$ cat src/rtl/packet_assembler.sv
// packet_assembler: reassembles NoC flits into packets using a pool
// of reassembly slots feeding a latched valid/ready output.
module packet_assembler #(
    parameter int NODE_ID         = 0,
    parameter int NODE_COUNT      = 8,
    parameter int PACKET_ID_WIDTH = 5,
    parameter int PAYLOAD         = 32,
    parameter int FLIT_PAYLOAD    = 8,
    parameter int SLOT_COUNT      = 4,
    localparam int FLIT_COUNT =
        (PAYLOAD + FLIT_PAYLOAD - 1) / FLIT_PAYLOAD,
    localparam int NW = $clog2(NODE_COUNT),
    localparam int CW = (FLIT_COUNT > 1) ? $clog2(FLIT_COUNT) : 1,
    localparam int FLIT_WIDTH =
        1 + 2*NW + FLIT_PAYLOAD + PACKET_ID_WIDTH + CW
) (
    input  logic                       clk,
    input  logic                       rst_n,
    input  logic                       ce,
    input  logic [FLIT_WIDTH-1:0]      flit_in,
    input  logic                       flit_valid,
    output logic                       flit_ack,
    output logic [PAYLOAD-1:0]         packet_out,
    output logic [NW-1:0]              node_src,
    output logic [PACKET_ID_WIDTH-1:0] packet_id_out,
    output logic                       valid_out,
    input  logic                       ready_in,
    output logic                       misroute
);
    localparam int SW = (SLOT_COUNT > 1) ? $clog2(SLOT_COUNT) : 1;
    localparam int DW = FLIT_COUNT * FLIT_PAYLOAD;
    localparam int IW = PACKET_ID_WIDTH;
    localparam int FP = FLIT_PAYLOAD;
    localparam logic [NW-1:0] MY_NODE = NW'(NODE_ID);

    logic [CW-1:0] f_idx;
    logic [NW-1:0] f_src;
    logic [IW-1:0] f_id;
    logic [FP-1:0] f_pay;
    logic [NW-1:0] f_dst;
    logic          f_mark;

    assign f_idx  = flit_in[CW-1:0];
    assign f_src  = flit_in[CW +: NW];
    assign f_id   = flit_in[CW+NW +: IW];
    assign f_pay  = flit_in[CW+NW+IW +: FP];
    assign f_dst  = flit_in[CW+NW+IW+FP +: NW];
    assign f_mark = flit_in[FLIT_WIDTH-1];

    logic [SLOT_COUNT-1:0]                 open_q, open_d;
    logic [SLOT_COUNT-1:0][NW-1:0]         src_q, src_d;
    logic [SLOT_COUNT-1:0][IW-1:0]         id_q, id_d;
    logic [SLOT_COUNT-1:0][FLIT_COUNT-1:0] mask_q, mask_d;
    logic [SLOT_COUNT-1:0][DW-1:0]         data_q, data_d;
    logic [SW-1:0]                         out_sel;
    logic                                  misroute_q;

    logic offered, bad, hit, free_any, dup, drop;
    logic take, wr, hs, arb_hit;
    logic [SW-1:0] hit_sel, free_sel, wr_sel, arb_sel;
    logic [FLIT_COUNT-1:0] idx_bit;

    // Flit classification and slot lookup
    always_comb begin
        offered = flit_valid & f_mark;
        bad     = (f_dst != MY_NODE) || (int'(f_idx) >= FLIT_COUNT);
        for (int i = 0; i < FLIT_COUNT; i++) begin
            idx_bit[i] = (int'(f_idx) == i);
        end
        hit      = 1'b0;
        hit_sel  = '0;
        free_any = 1'b0;
        free_sel = '0;
        for (int s = SLOT_COUNT - 1; s >= 0; s--) begin
            if (open_q[s] && !(&mask_q[s]) &&
                src_q[s] == f_src && id_q[s] == f_id) begin
                hit     = 1'b1;
                hit_sel = SW'(s);
            end
            if (!open_q[s]) begin
                free_any = 1'b1;
                free_sel = SW'(s);
            end
        end
        dup    = hit && |(mask_q[hit_sel] & idx_bit);
        drop   = bad | dup;
        take   = rst_n & ce & offered & (drop | hit | free_any);
        wr     = take & ~drop;
        wr_sel = hit ? hit_sel : free_sel;
        hs     = valid_out & ready_in & ce;
    end

    // Next slot state; the arbiter looks at it so a packet completed
    // this cycle can be presented right after the completing edge.
    always_comb begin
        open_d = open_q;
        src_d  = src_q;
        id_d   = id_q;
        mask_d = mask_q;
        data_d = data_q;
        if (hs) begin
            open_d[out_sel] = 1'b0;
            mask_d[out_sel] = '0;
        end
        if (wr) begin
            if (!hit) begin
                open_d[wr_sel] = 1'b1;
                src_d[wr_sel]  = f_src;
                id_d[wr_sel]   = f_id;
                mask_d[wr_sel] = '0;
            end
            mask_d[wr_sel] = mask_d[wr_sel] | idx_bit;
            for (int i = 0; i < FLIT_COUNT; i++) begin
                if (idx_bit[i]) begin
                    data_d[wr_sel][i*FP +: FP] = f_pay;
                end
            end
        end
        arb_hit = 1'b0;
        arb_sel = '0;
        for (int s = SLOT_COUNT - 1; s >= 0; s--) begin
            if (open_d[s] && (&mask_d[s])) begin
                arb_hit = 1'b1;
                arb_sel = SW'(s);
            end
        end
    end

    always_ff @(posedge clk or negedge rst_n) begin
        if (!rst_n) begin
            open_q        <= '0;
            src_q         <= '0;
            id_q          <= '0;
            mask_q        <= '0;
            data_q        <= '0;
            out_sel       <= '0;
            valid_out     <= 1'b0;
            packet_out    <= '0;
            node_src      <= '0;
            packet_id_out <= '0;
            misroute_q    <= 1'b0;
        end else begin
            misroute_q <= take & drop;
            if (ce) begin
                open_q <= open_d;
                src_q  <= src_d;
                id_q   <= id_d;
                mask_q <= mask_d;
                data_q <= data_d;
                if (hs) begin
                    valid_out <= 1'b0;
                end else if (!valid_out && arb_hit) begin
                    valid_out     <= 1'b1;
                    out_sel       <= arb_sel;
                    packet_out    <= data_d[arb_sel][PAYLOAD-1:0];
                    node_src      <= src_d[arb_sel];
                    packet_id_out <= id_d[arb_sel];
                end
            end
        end
    end

    assign flit_ack = take;
    assign misroute = misroute_q;

endmodule
$ cat config.mk
export PLATFORM = ihp-sg13g2
export DESIGN_NAME = packet_assembler
export DESIGN_NICKNAME = d
export VERILOG_FILES = /design/src/rtl/packet_assembler.sv
export SDC_FILE = /design/constraint.sdc
export NUM_CORES = 1
export LEC_CHECK = 0
export ABC_CLOCK_PERIOD_IN_PS = 3700
export BUFFER_PORTS_ARGS = -buffer_cell sg13g2_buf_2
export CAP_MARGIN = 20
export CORE_MARGIN = 22
export CORE_UTILIZATION = 61
export DETAILED_ROUTE_END_ITERATION = 7
export PLACE_DENSITY = 0.94
export SYNTH_ARGS = -nofsm -noshare
export SYNTH_HDL_FRONTEND = slang
export SYNTH_SLANG_ARGS = --single-unit
$ cat constraint.sdc
create_clock -name clk -period 3.7 [get_ports clk]
set_input_delay 0.555 -clock clk [delete_from_list [all_inputs] [get_ports clk]]
set_output_delay 0.555 -clock clk [all_outputs]
set_load 0.01 [all_outputs]
# --- After elaboration in Yosys (flattened, before gate mapping) ---
# Index checks and enable logic that the tools add are counted.
word_totals:
  ff_bits: 224
  in_bits: 27
  output_inout_bits: 43
  elab_cells: 184
classes:
  magnitude_cmp: 6
  n_eq_ne: 11
  mux: 83
  n_bitwise: 22
  n_reduce_logical: 39
ops:
  columns: ["cell", "n"]
  rows:
  - ["$mux W128", 8]
  - ["$bwmux W128", 4]
  - ["$demux W32 S2", 4]
  - ["$mux W16", 5]
  - ["$bmux W32 S2", 1]
  - ["$mux W32", 2]
  - ["$mux W20", 2]
  - ["$and A16 B16 Y16", 2]
  - ["$not A16 Y16", 2]
  - ["$reduce_and A4 Y1", 8]
  - ["$mux W4", 7]
  - ["$mux W2", 13]
  - ["$mux W12", 2]
  - ["$mux W24", 1]
  - ["$bwmux W20", 1]
  - ["$eq A5 B5 Y1", 4]
  - ["$logic_and A1 B1 Y1", 20]
  - ["$bmux W4 S2", 2]
  - ["$bwmux W16", 1]
  - ["$demux W4 S2", 2]
  - ["$mux W1", 16]
  - ["$bwmux W12", 1]
  - ["$eq A3 B3 Y1", 4]
  - ["$lt A2 B3 Y1 const B", 4]
  - ["other kinds (24)", 45]

# --- Depth between registers and ports, before layout ---
# Gate-level depths: netlist of the first run.
logic_depth:
  ltp_word: 34
  ltp_mapped: 20
  mapped_depth_nobuf: 12

# --- Worst setup path before layout of the first run ---
# No wires, ideal clock.
synth_timing:
  path_type: "input to register"
  start: "input port flit_in[7]"
  end: "register node_src[1]"
  setup_ps: 122
  arrival_ps: 2678
  path_slack_ps: 900
  stages: 18
  cell_sequence: "buf_8 xnor2_1 nand4_1 buf_4 or3_1 buf_4 a221oi_1 buf_2 mux2_1 a221oi_1 a22oi_1 buf_2 nand3_1 buf_4 buf_2 mux2_1 mux4_1 mux2_1"
synth_via:
  elab_chain_len: 28
synth_rtl:
  columns: ["item", "line", "rtl"]
  rows:
  - ["from (decl)", "20", "input logic [FLIT_WIDTH-1:0] flit_in,"]
  - ["$eq A5 B5 Y1", "76", "src_q[s] == f_src && id_q[s] == f_id) begin"]
  - ["$logic_and A1 B1 Y1", "76", null]
  - ["$mux W2 or $mux W1 (tied branches) (4 in a row)", "75", "if (open_q[s] && !(&mask_q[s]) &&"]
  - ["$mux W2", "89", "wr_sel = hit ? hit_sel : free_sel;"]
  - ["$lt A2 B3 Y1 (implied by the code) or $ge A2 B1 Y1 (tied branches)", null, null]
  - ["$logic_and A1 B1 Y1 (implied by the code)", null, null]
  - ["$mux W4 (implied by the code)", "110, 112", null]
  - ["$demux W4 S2", "110, 112", null]
  - ["[6 not listed]", null, null]
  - ["$or A4 B4 Y4", "112", "mask_d[wr_sel] = mask_d[wr_sel] | idx_bit;"]
  - ["$bwmux W16", "112", null]
  - ["$mux W16", "105", "if (wr) begin"]
  - ["$reduce_and A4 Y1", "122", "if (open_d[s] && (&mask_d[s])) begin"]
  - ["$logic_and A1 B1 Y1", "122", null]
  - ["$mux W2 or $mux W1 (tied branches) (4 in a row)", "122", null]
  - ["$bmux W3 S2 or $logic_and A1 B1 Y1 (tied branches)", "156, 152", null]
  - ["$mux W3 (implied by the code) or $reduce_and A3 Y1 (tied branches)", null, null]
  - ["to (signal assigned)", "156", "node_src <= src_d[arb_sel];"]
  - ["to (decl)", "24", "output logic [NW-1:0] node_src,"]
# Parallel ways exist; a longest one is shown, timed or not. The select of a mux whose other input is x is not followed.
# A chain may end at the register's enable or synchronous reset.

# --- Worst setup path after layout of the first run ---
layout_timing:
  start: "input port flit_in[9]"
  end: "register packet_out[17]"
layout_via:
  elab_chain_len: 28
layout_rtl:
  columns: ["item", "line", "rtl"]
  rows:
  - ["$eq A5 B5 Y1", "76", null]
  - ["$logic_and A1 B1 Y1", "76", null]
  - ["$mux W2 or $mux W1 (tied branches) (4 in a row)", "75", null]
  - ["$mux W2", "89", null]
  - ["$lt A2 B3 Y1 (implied by the code) or $ge A2 B1 Y1 (tied branches)", null, null]
  - ["$logic_and A1 B1 Y1 (implied by the code)", null, null]
  - ["$mux W4 (implied by the code)", "110, 112", null]
  - ["$demux W4 S2", "110, 112", null]
  - ["[6 not listed]", null, null]
  - ["$or A4 B4 Y4", "112", null]
  - ["$bwmux W16", "112", null]
  - ["$mux W16", "105", null]
  - ["$reduce_and A4 Y1", "122", null]
  - ["$logic_and A1 B1 Y1", "122", null]
  - ["$mux W2 or $mux W1 (tied branches) (4 in a row)", "122", null]
  - ["$bmux W32 S2 or $logic_and A1 B1 Y1 (tied branches)", "155, 152", null]
  - ["$mux W32 (implied by the code) or $reduce_and A3 Y1 (tied branches)", null, null]
  - ["to (signal assigned)", "155", "packet_out <= data_d[arb_sel][PAYLOAD-1:0];"]
  - ["to (decl)", "23", "output logic [PAYLOAD-1:0] packet_out,"]
# Parallel ways exist; a longest one is shown, timed or not. The select of a mux whose other input is x is not followed.

==> results of run 1 <==
[power by group through the flow]
stage | registers, mW | logic, mW | clock network [mW]
finish | 3.43 | 0.288 | 1.87
global route | 3.44 | 0.311 | 1.94
CTS | 3.43 | 0.283 | 1.86
detailed placement | 3.45 | 0.274 | 0
global placement | 3.45 | 0.265 | 0
floorplan | 3.45 | 0.170 | 0
[Yosys cell counts, drive strengths merged]
cell    number  share of area
a21oi       19         0.0083
nor2        66          0.023
dfrbpq     224           0.51
nand3b      35          0.021
nand2       25         0.0086
and3         6         0.0036
and4         5         0.0034
nand2b      18         0.0076
a221oi      11         0.0075
mux2       216           0.18
buf        109          0.060
or3         26          0.015
mux4         7          0.012
nor3        14         0.0076
o21ai       65          0.028
nor4         8         0.0056
a22oi       35          0.018
and2        11         0.0047
or4          1        0.00068
nand4       18         0.0092
inv         20         0.0051
nand3       53          0.022
or2          5         0.0021
xor2        14         0.0095
a21o         8         0.0047
xnor2       18          0.012
nor2b       11         0.0047
[cell type report]
| class | instances | area, sq um |
|---|---|---|
| clock buffer | 33 | 1388 |
| timing repair buffer | 208 | 1745 |
| inverter | 20 | 108.9 |
| sequential | 224 | 10970 |
| multi-input combinational | 695 | 9038 |
| fill | 1381 | 11420 |
[logic make-up after synthesis]
logic type                synth area share
and+or+nand+nor                     0.1391
AOI/OAI and AO/OA                  0.06582
muxes                               0.1956
xor gates and xnor gates           0.02171
buffers and inverters              0.06487
DFF                                 0.5128
[worst reg2reg max path: stages, from the launching register on]
cell      delay (ns)
dfrbpq_1        0.20
nand4_1         0.20
nand3_1         0.19
or3_1           0.25
nand4_1         0.41
nand2_1         0.13
a221oi_1        0.07
a22oi_1         0.32
nand4_1         0.80
mux2_1          0.30
mux2_1          0.13
a22oi_1         0.09
o21ai_1         0.07
[path summary, 6_finish.rpt]
| kind | start | to | slack [ns] |
|---|---|---|---|
| worst max register to register | mask_q[6] | packet_out[17] | 0.40 |
| worst min register to register | data_q[64] | data_q[64] | 0.32 |
| min in group asynchronous | rst_n | packet_id_out[2] | 0.47 |
| worst min-delay path | data_q[64] | data_q[64] | 0.32 |
| max in group asynchronous | rst_n | packet_out[0] | 1.50 |
| worst max-delay path | flit_in[9] | packet_out[17] | 0.22 |
[registers in the layout, summed over array words and instances (netlist names), 2 cells and up]
register       flops
data_q           128
packet_out        32
id_q              20
mask_q            16
src_q             12
packet_id_out      5
open_q             4
node_src           3
out_sel            2
[metrics by stage]
step	utilization	power, mW	hold slack (ns)	cells
3_5_place_dp	0.6306	3.729	0.3090	1147
2_1_floorplan	-	3.615	0.2968	1048
3_3_place_gp	0.6306	3.717	0.3066	1147
5_1_grt	0.6706	5.686	0.3273	1180
6_report	0.6706	5.589	0.3181	1180
4_1_cts	0.6706	5.573	0.3184	1180
[per-layer routing]
metal | GRT usage | part of all wire | vias up | routed length (microns)
Metal1 | - | - | 4179 | -
Metal2 | 0.2846 | 0.52 | 4471 | 22990
Metal3 | 0.1507 | 0.40 | 541 | 17870
Metal4 | 0.01076 | 0.078 | 16 | 3458
Metal5 | 0 | 0.0019 | - | 83
==> impl_metrics.yaml, run 1 <==
cts:
  cts_buffer_depth: 3
  cts_sinks: 224
  cts_made_buffers: 33
  clk_pin_slew_ns: 0.03
  cts_setup_buffers: 0
  cts_resized: 0
  cts_max_level: 2
  cts_root_buffer: "buf_8"
  clk_latency_ns: 0.30
  cts_tree: "done"
  cts_hold_buf: 0
pwr:
  combPwrFrac: 0.052
  power_density_nw_per_um2: 240.3
  switching_share: 0.1601
  p_clk_frac: 0.335
  pwr-share-seq: 0.614
  p_sw_uw: 894.8
  irDropWorstVdd_mv: 5.880
  cellLeakagePower_nw: 910.8
  p_int_mw: 4.693
job:
  max_cap_viol_count: 0
worst_setup_path:
  worst_path_largest_cell_delay_ns: 0.80
  crit_family: "simple AND/OR/NAND/NOR gates"
  arrival_ns: 3.66
  cp-end-kind: "register"
  cp_slowest_cell: "nand4_1"
  crit_buf_inv: 2
  worst-path-stages: 14
  ff2ff_path_depth: 12
  critical_path.cell_chain: "buf_2 -> xor2_1 -> nor4_2 -> nand3_1 -> a221oi_1 -> buf_1 -> mux2_1 -> a221oi_1 -> a22oi_1 -> nand4_1 -> mux2_1 -> mux2_1 -> a22oi_1 -> o21ai_1"
  critPathLaunchType: "input port"
  crit_type: "in2reg"
  worst_ep_required_time_ns: 3.88
  cp_max_fo: 8
  crit_path_frequent_cell: "mux2_1"
route:
  ant_nets: 0
  wire_per_inst_microns: 37.62
  drt-total-wl_mm: 44.40
  drc: 0
  vias: 9207
  first_pass_iters: 5
  routed_via_density: 7.803
  drt_iter0_markers: 735
floorplanning:
  nWellTaps: 0
  initial_core_util: 0.6172
  die_y_microns: 231.3
  core_area_sq_um: 34670
  std_cell_rows: 49
  die_w_microns: 231.3
  ios: 70
  dieArea_sq_um: 53500
place:
  detailedPlace.worstSlack_ns: 0.01414
  post_dp_cell_area_sq_um: 21870
  hpwl_mm: 31.68
  gp_congestion: 0.5322
  port_buffers: 69
final_layout:
  antenna-diode-count: 0
  fin_nets: 1209
  layout.cells.most_common: "dfrbpq_1"
  synthToLayoutAreaGrowth_pct: 8.666
  final_cell_mix: "dfrbpq_1, mux2_1, buf_1"
  design_area_sq_um: 23250
  drive_gt1_frac: 0.1085
sta:
  final.setup.tns_ns: 0
  worst_pin_slew_ns: 0.8484
  period_share: 0.9411
  rsz0062_at_grt: "no"
  finalMaxSlewViolations: 0
  period_needed_ns: 3.482
  clock_skew_ns: 0.005969
  fin_ws_ns: 0.2178
  drv_fanout: 0
  fmax_mhz: 287.2
  slew-limit-headroom: 0.6616
  final_hold_viol_count: 0
  setup_viol: 0
synthesis:
  yosysWarnings: 1
  avgSynthCellArea_sq_um: 20.42
  ys_ff_latch: 224
  postSynthCellCount: 1048
  synth_cell_types: 37
  seq_area_frac_synth: 0.5128
  syn-num-nets: 1075
  netlist_area_sq_um: 21400
global_route:
  grt_max_degree: 9
  grt_pass1_vias: 9170
  grt_pass1_wl_mm: 68.01
  grt_usage: 0.1074
  antenna_found_initial: 0
  overflow: 0
hold_path:
  hold_path.class: "reg2reg"
  whs_path_depth: 1
outcome:
  status: "finished, final reports clean"
No activity file was read; power rests on OpenSTA's default activity.
==> run 2: changes to the inputs <==
--- a/config.mk
+++ b/config.mk
@@ -9,9 +9,9 @@
 export BUFFER_PORTS_ARGS = -buffer_cell sg13g2_buf_2
 export CAP_MARGIN = 20
 export CORE_MARGIN = 22
-export CORE_UTILIZATION = 61
+export CORE_UTILIZATION = 40
 export DETAILED_ROUTE_END_ITERATION = 7
-export PLACE_DENSITY = 0.94
+export PLACE_DENSITY = 0.69
 export SYNTH_ARGS = -nofsm -noshare
 export SYNTH_HDL_FRONTEND = slang
 export SYNTH_SLANG_ARGS = --single-unit
==> constraint.sdc (replaced) <==
create_clock -name clk -period 3.7 [get_ports clk]
set_input_delay 0 -clock clk [delete_from_list [all_inputs] [get_ports clk]]
set_output_delay 0 -clock clk [all_outputs]
set_load 0.01 [all_outputs]
==> impl_metrics.yaml, run 2 (same netlist as run 1, synthesis figures left out) <==
floorplanning:
  ios: 70
  std_cell_rows: 61
  die_w_microns: 275.3
  initial_core_util: 0.4020
  die_y_microns: 275.3
  nWellTaps: 0
  dieArea_sq_um: 75790
  core_area_sq_um: 53240
hold_path:
  min-delay-start: "flit_in[20]"
  min_to: "open_q[3]"
  hold_path.class: "in2reg"
  whs_path_depth: 4
worst_setup_path:
  arrival_ns: 3.58
  cp-end-kind: "register"
  r2r_end: "packet_out[11]"
  worst-r2r-setup-slack_ns: 0.30
  ff2ff_path_depth: 14
  critPathLaunchType: "input port"
  crit_type: "in2reg"
  worst_ep_required_time_ns: 3.88
  reg2reg_from: "src_q[9]"
  cp_max_fo: 8
sta:
  fmax_mhz: 294.1
  fin_hold_ws_ns: -0.008946
  worst_pin_slew_ns: 0.7523
  setup_viol: 0
  rsz0062_at_grt: "no"
  clock_skew_ns: 0.01027
  period_needed_ns: 3.400
  final_hold_viol_count: 1
  slew-limit-headroom: 0.7000
  finalMaxSlewViolations: 0
  final.setup.tns_ns: 0
  fin_ws_ns: 0.3002
  drv_fanout: 0
  period_share: 0.9189
route:
  drc: 0
  wire_per_inst_microns: 35.04
  metal2Wirelength_mm: 21.59
  drt_iter0_markers: 417
  ant_nets: 0
  wl_metal3_mm: 18.73
  routed_via_density: 6.966
  dr_wl_metal4_mm: 1.342
  drt-total-wl_mm: 41.67
  vias: 8283
  first_pass_iters: 5
global_route:
  grt_pass1_vias: 8907
  grt_max_degree: 9
  grt_pass1_wl_mm: 63.58
  grt_usage: 0.07094
  overflow: 0
  antenna_found_initial: 0
cts:
  clk_latency_ns: 0.31
  cts_tree: "done"
  cts_made_buffers: 33
  cts_sinks: 224
  cts_root_buffer: "buf_8"
  cts_buffer_depth: 3
  clk_pin_slew_ns: 0.03
  cts_max_level: 2
final_layout:
  antenna-diode-count: 0
  synthToLayoutAreaGrowth_pct: 9.657
  final_cell_mix: "dfrbpq_1, mux2_1, buf_1"
  fin_util: 0.4408
  fin_nets: 1218
  largestRegisters: "data_q x128, packet_out x32, id_q x20"
  drive_gt1_frac: 0.1110
  largest_reg_flops: 128
  regMostFlops: "data_q"
  layout.cells.most_common: "dfrbpq_1"
outcome:
  status: "finished, violations left"
  violations: "hold timing"
pwr:
  fin_total_pwr_mw: 5.584
  irDropWorstVdd_mv: 2.541
  power_density_nw_per_um2: 237.9
  cellLeakagePower_nw: 2014
place:
  gp_congestion: 0.5139
  hpwl_mm: 31.49
  detailedPlace.worstSlack_ns: 0.3871
  port_buffers: 69
job:
  max_cap_viol_count: 0
==> run 2: how the worst max path moves through the flow <==
stage / start / slack (ns) / cells past startpoint / endpoint
6_report: flit_in[2] / 0.30 / 16 / packet_out[11]
5_1_grt: src_q[9] / 0.09 / 14 / packet_out[31]
4_1_cts: src_q[9] / 0.35 / 14 / packet_out[11]
3_5_place_dp: src_q[9] / 0.39 / 14 / packet_out[14]
3_3_place_gp: id_q[2] / 0.44 / 15 / packet_out[27]
2_1_floorplan: src_q[9] / 1.33 / 17 / node_src[1]
==> run 2: power breakdown <==
| part | internal, mW | total, mW | switching (mW) |
|---|---|---|---|
| combinational | 0.122 | 0.289 | 0.167 |
| sequential | 3.39 | 3.43 | 0.0372 |
| clock | 1.19 | 1.87 | 0.674 |
==> run 2: per-stage QoR <==
stage	instances	hold slack, ns	instance area [sq um]
floorplan	1048	0.09427	21400
global placement	1137	0.2150	21770
detailed placement	1137	0.2310	21770
CTS	1189	0.000005690	23470
global route	1189	0.01568	23470
finish	1189	-0.008946	23470
==> run 2: area by class of cell <==
type | instances | area [sq um]
fillers | 3038 | 29770
repair buffers | 217 | 1958
inverters | 20 | 108.9
multi-input cells | 695 | 9038
clock buffers | 33 | 1388
flip-flops and latches | 224 | 10970
==> run 2: per-layer routing <==
layer,part of all wire,track usage,vias to the layer above
Metal1,-,-,4199
Metal2,0.52,0.1712,3904
Metal3,0.45,0.1146,178
Metal4,0.032,0.004199,2
Metal5,0.00022,0,-
==> run 2: worst max-delay path: stages <==
cell and delay [ns]:
dlygate4sd3_1 0.35, buf_2 0.14, xnor2_1 0.11, nand4_1 0.30, or3_1 0.29, a221oi_1 0.39
mux2_1 0.20, a221oi_1 0.10, a22oi_1 0.27, buf_1 0.21, buf_1 0.12, nand4_1 0.56
mux2_1 0.27, mux2_1 0.13, a22oi_1 0.09, o21ai_1 0.06
==> run 2: what timing repair did <==
item,CTS,global route
endpoints found under the hold margin,67,0
hold buffers,19,0
resized for setup,0,0
setup buffers,0,0
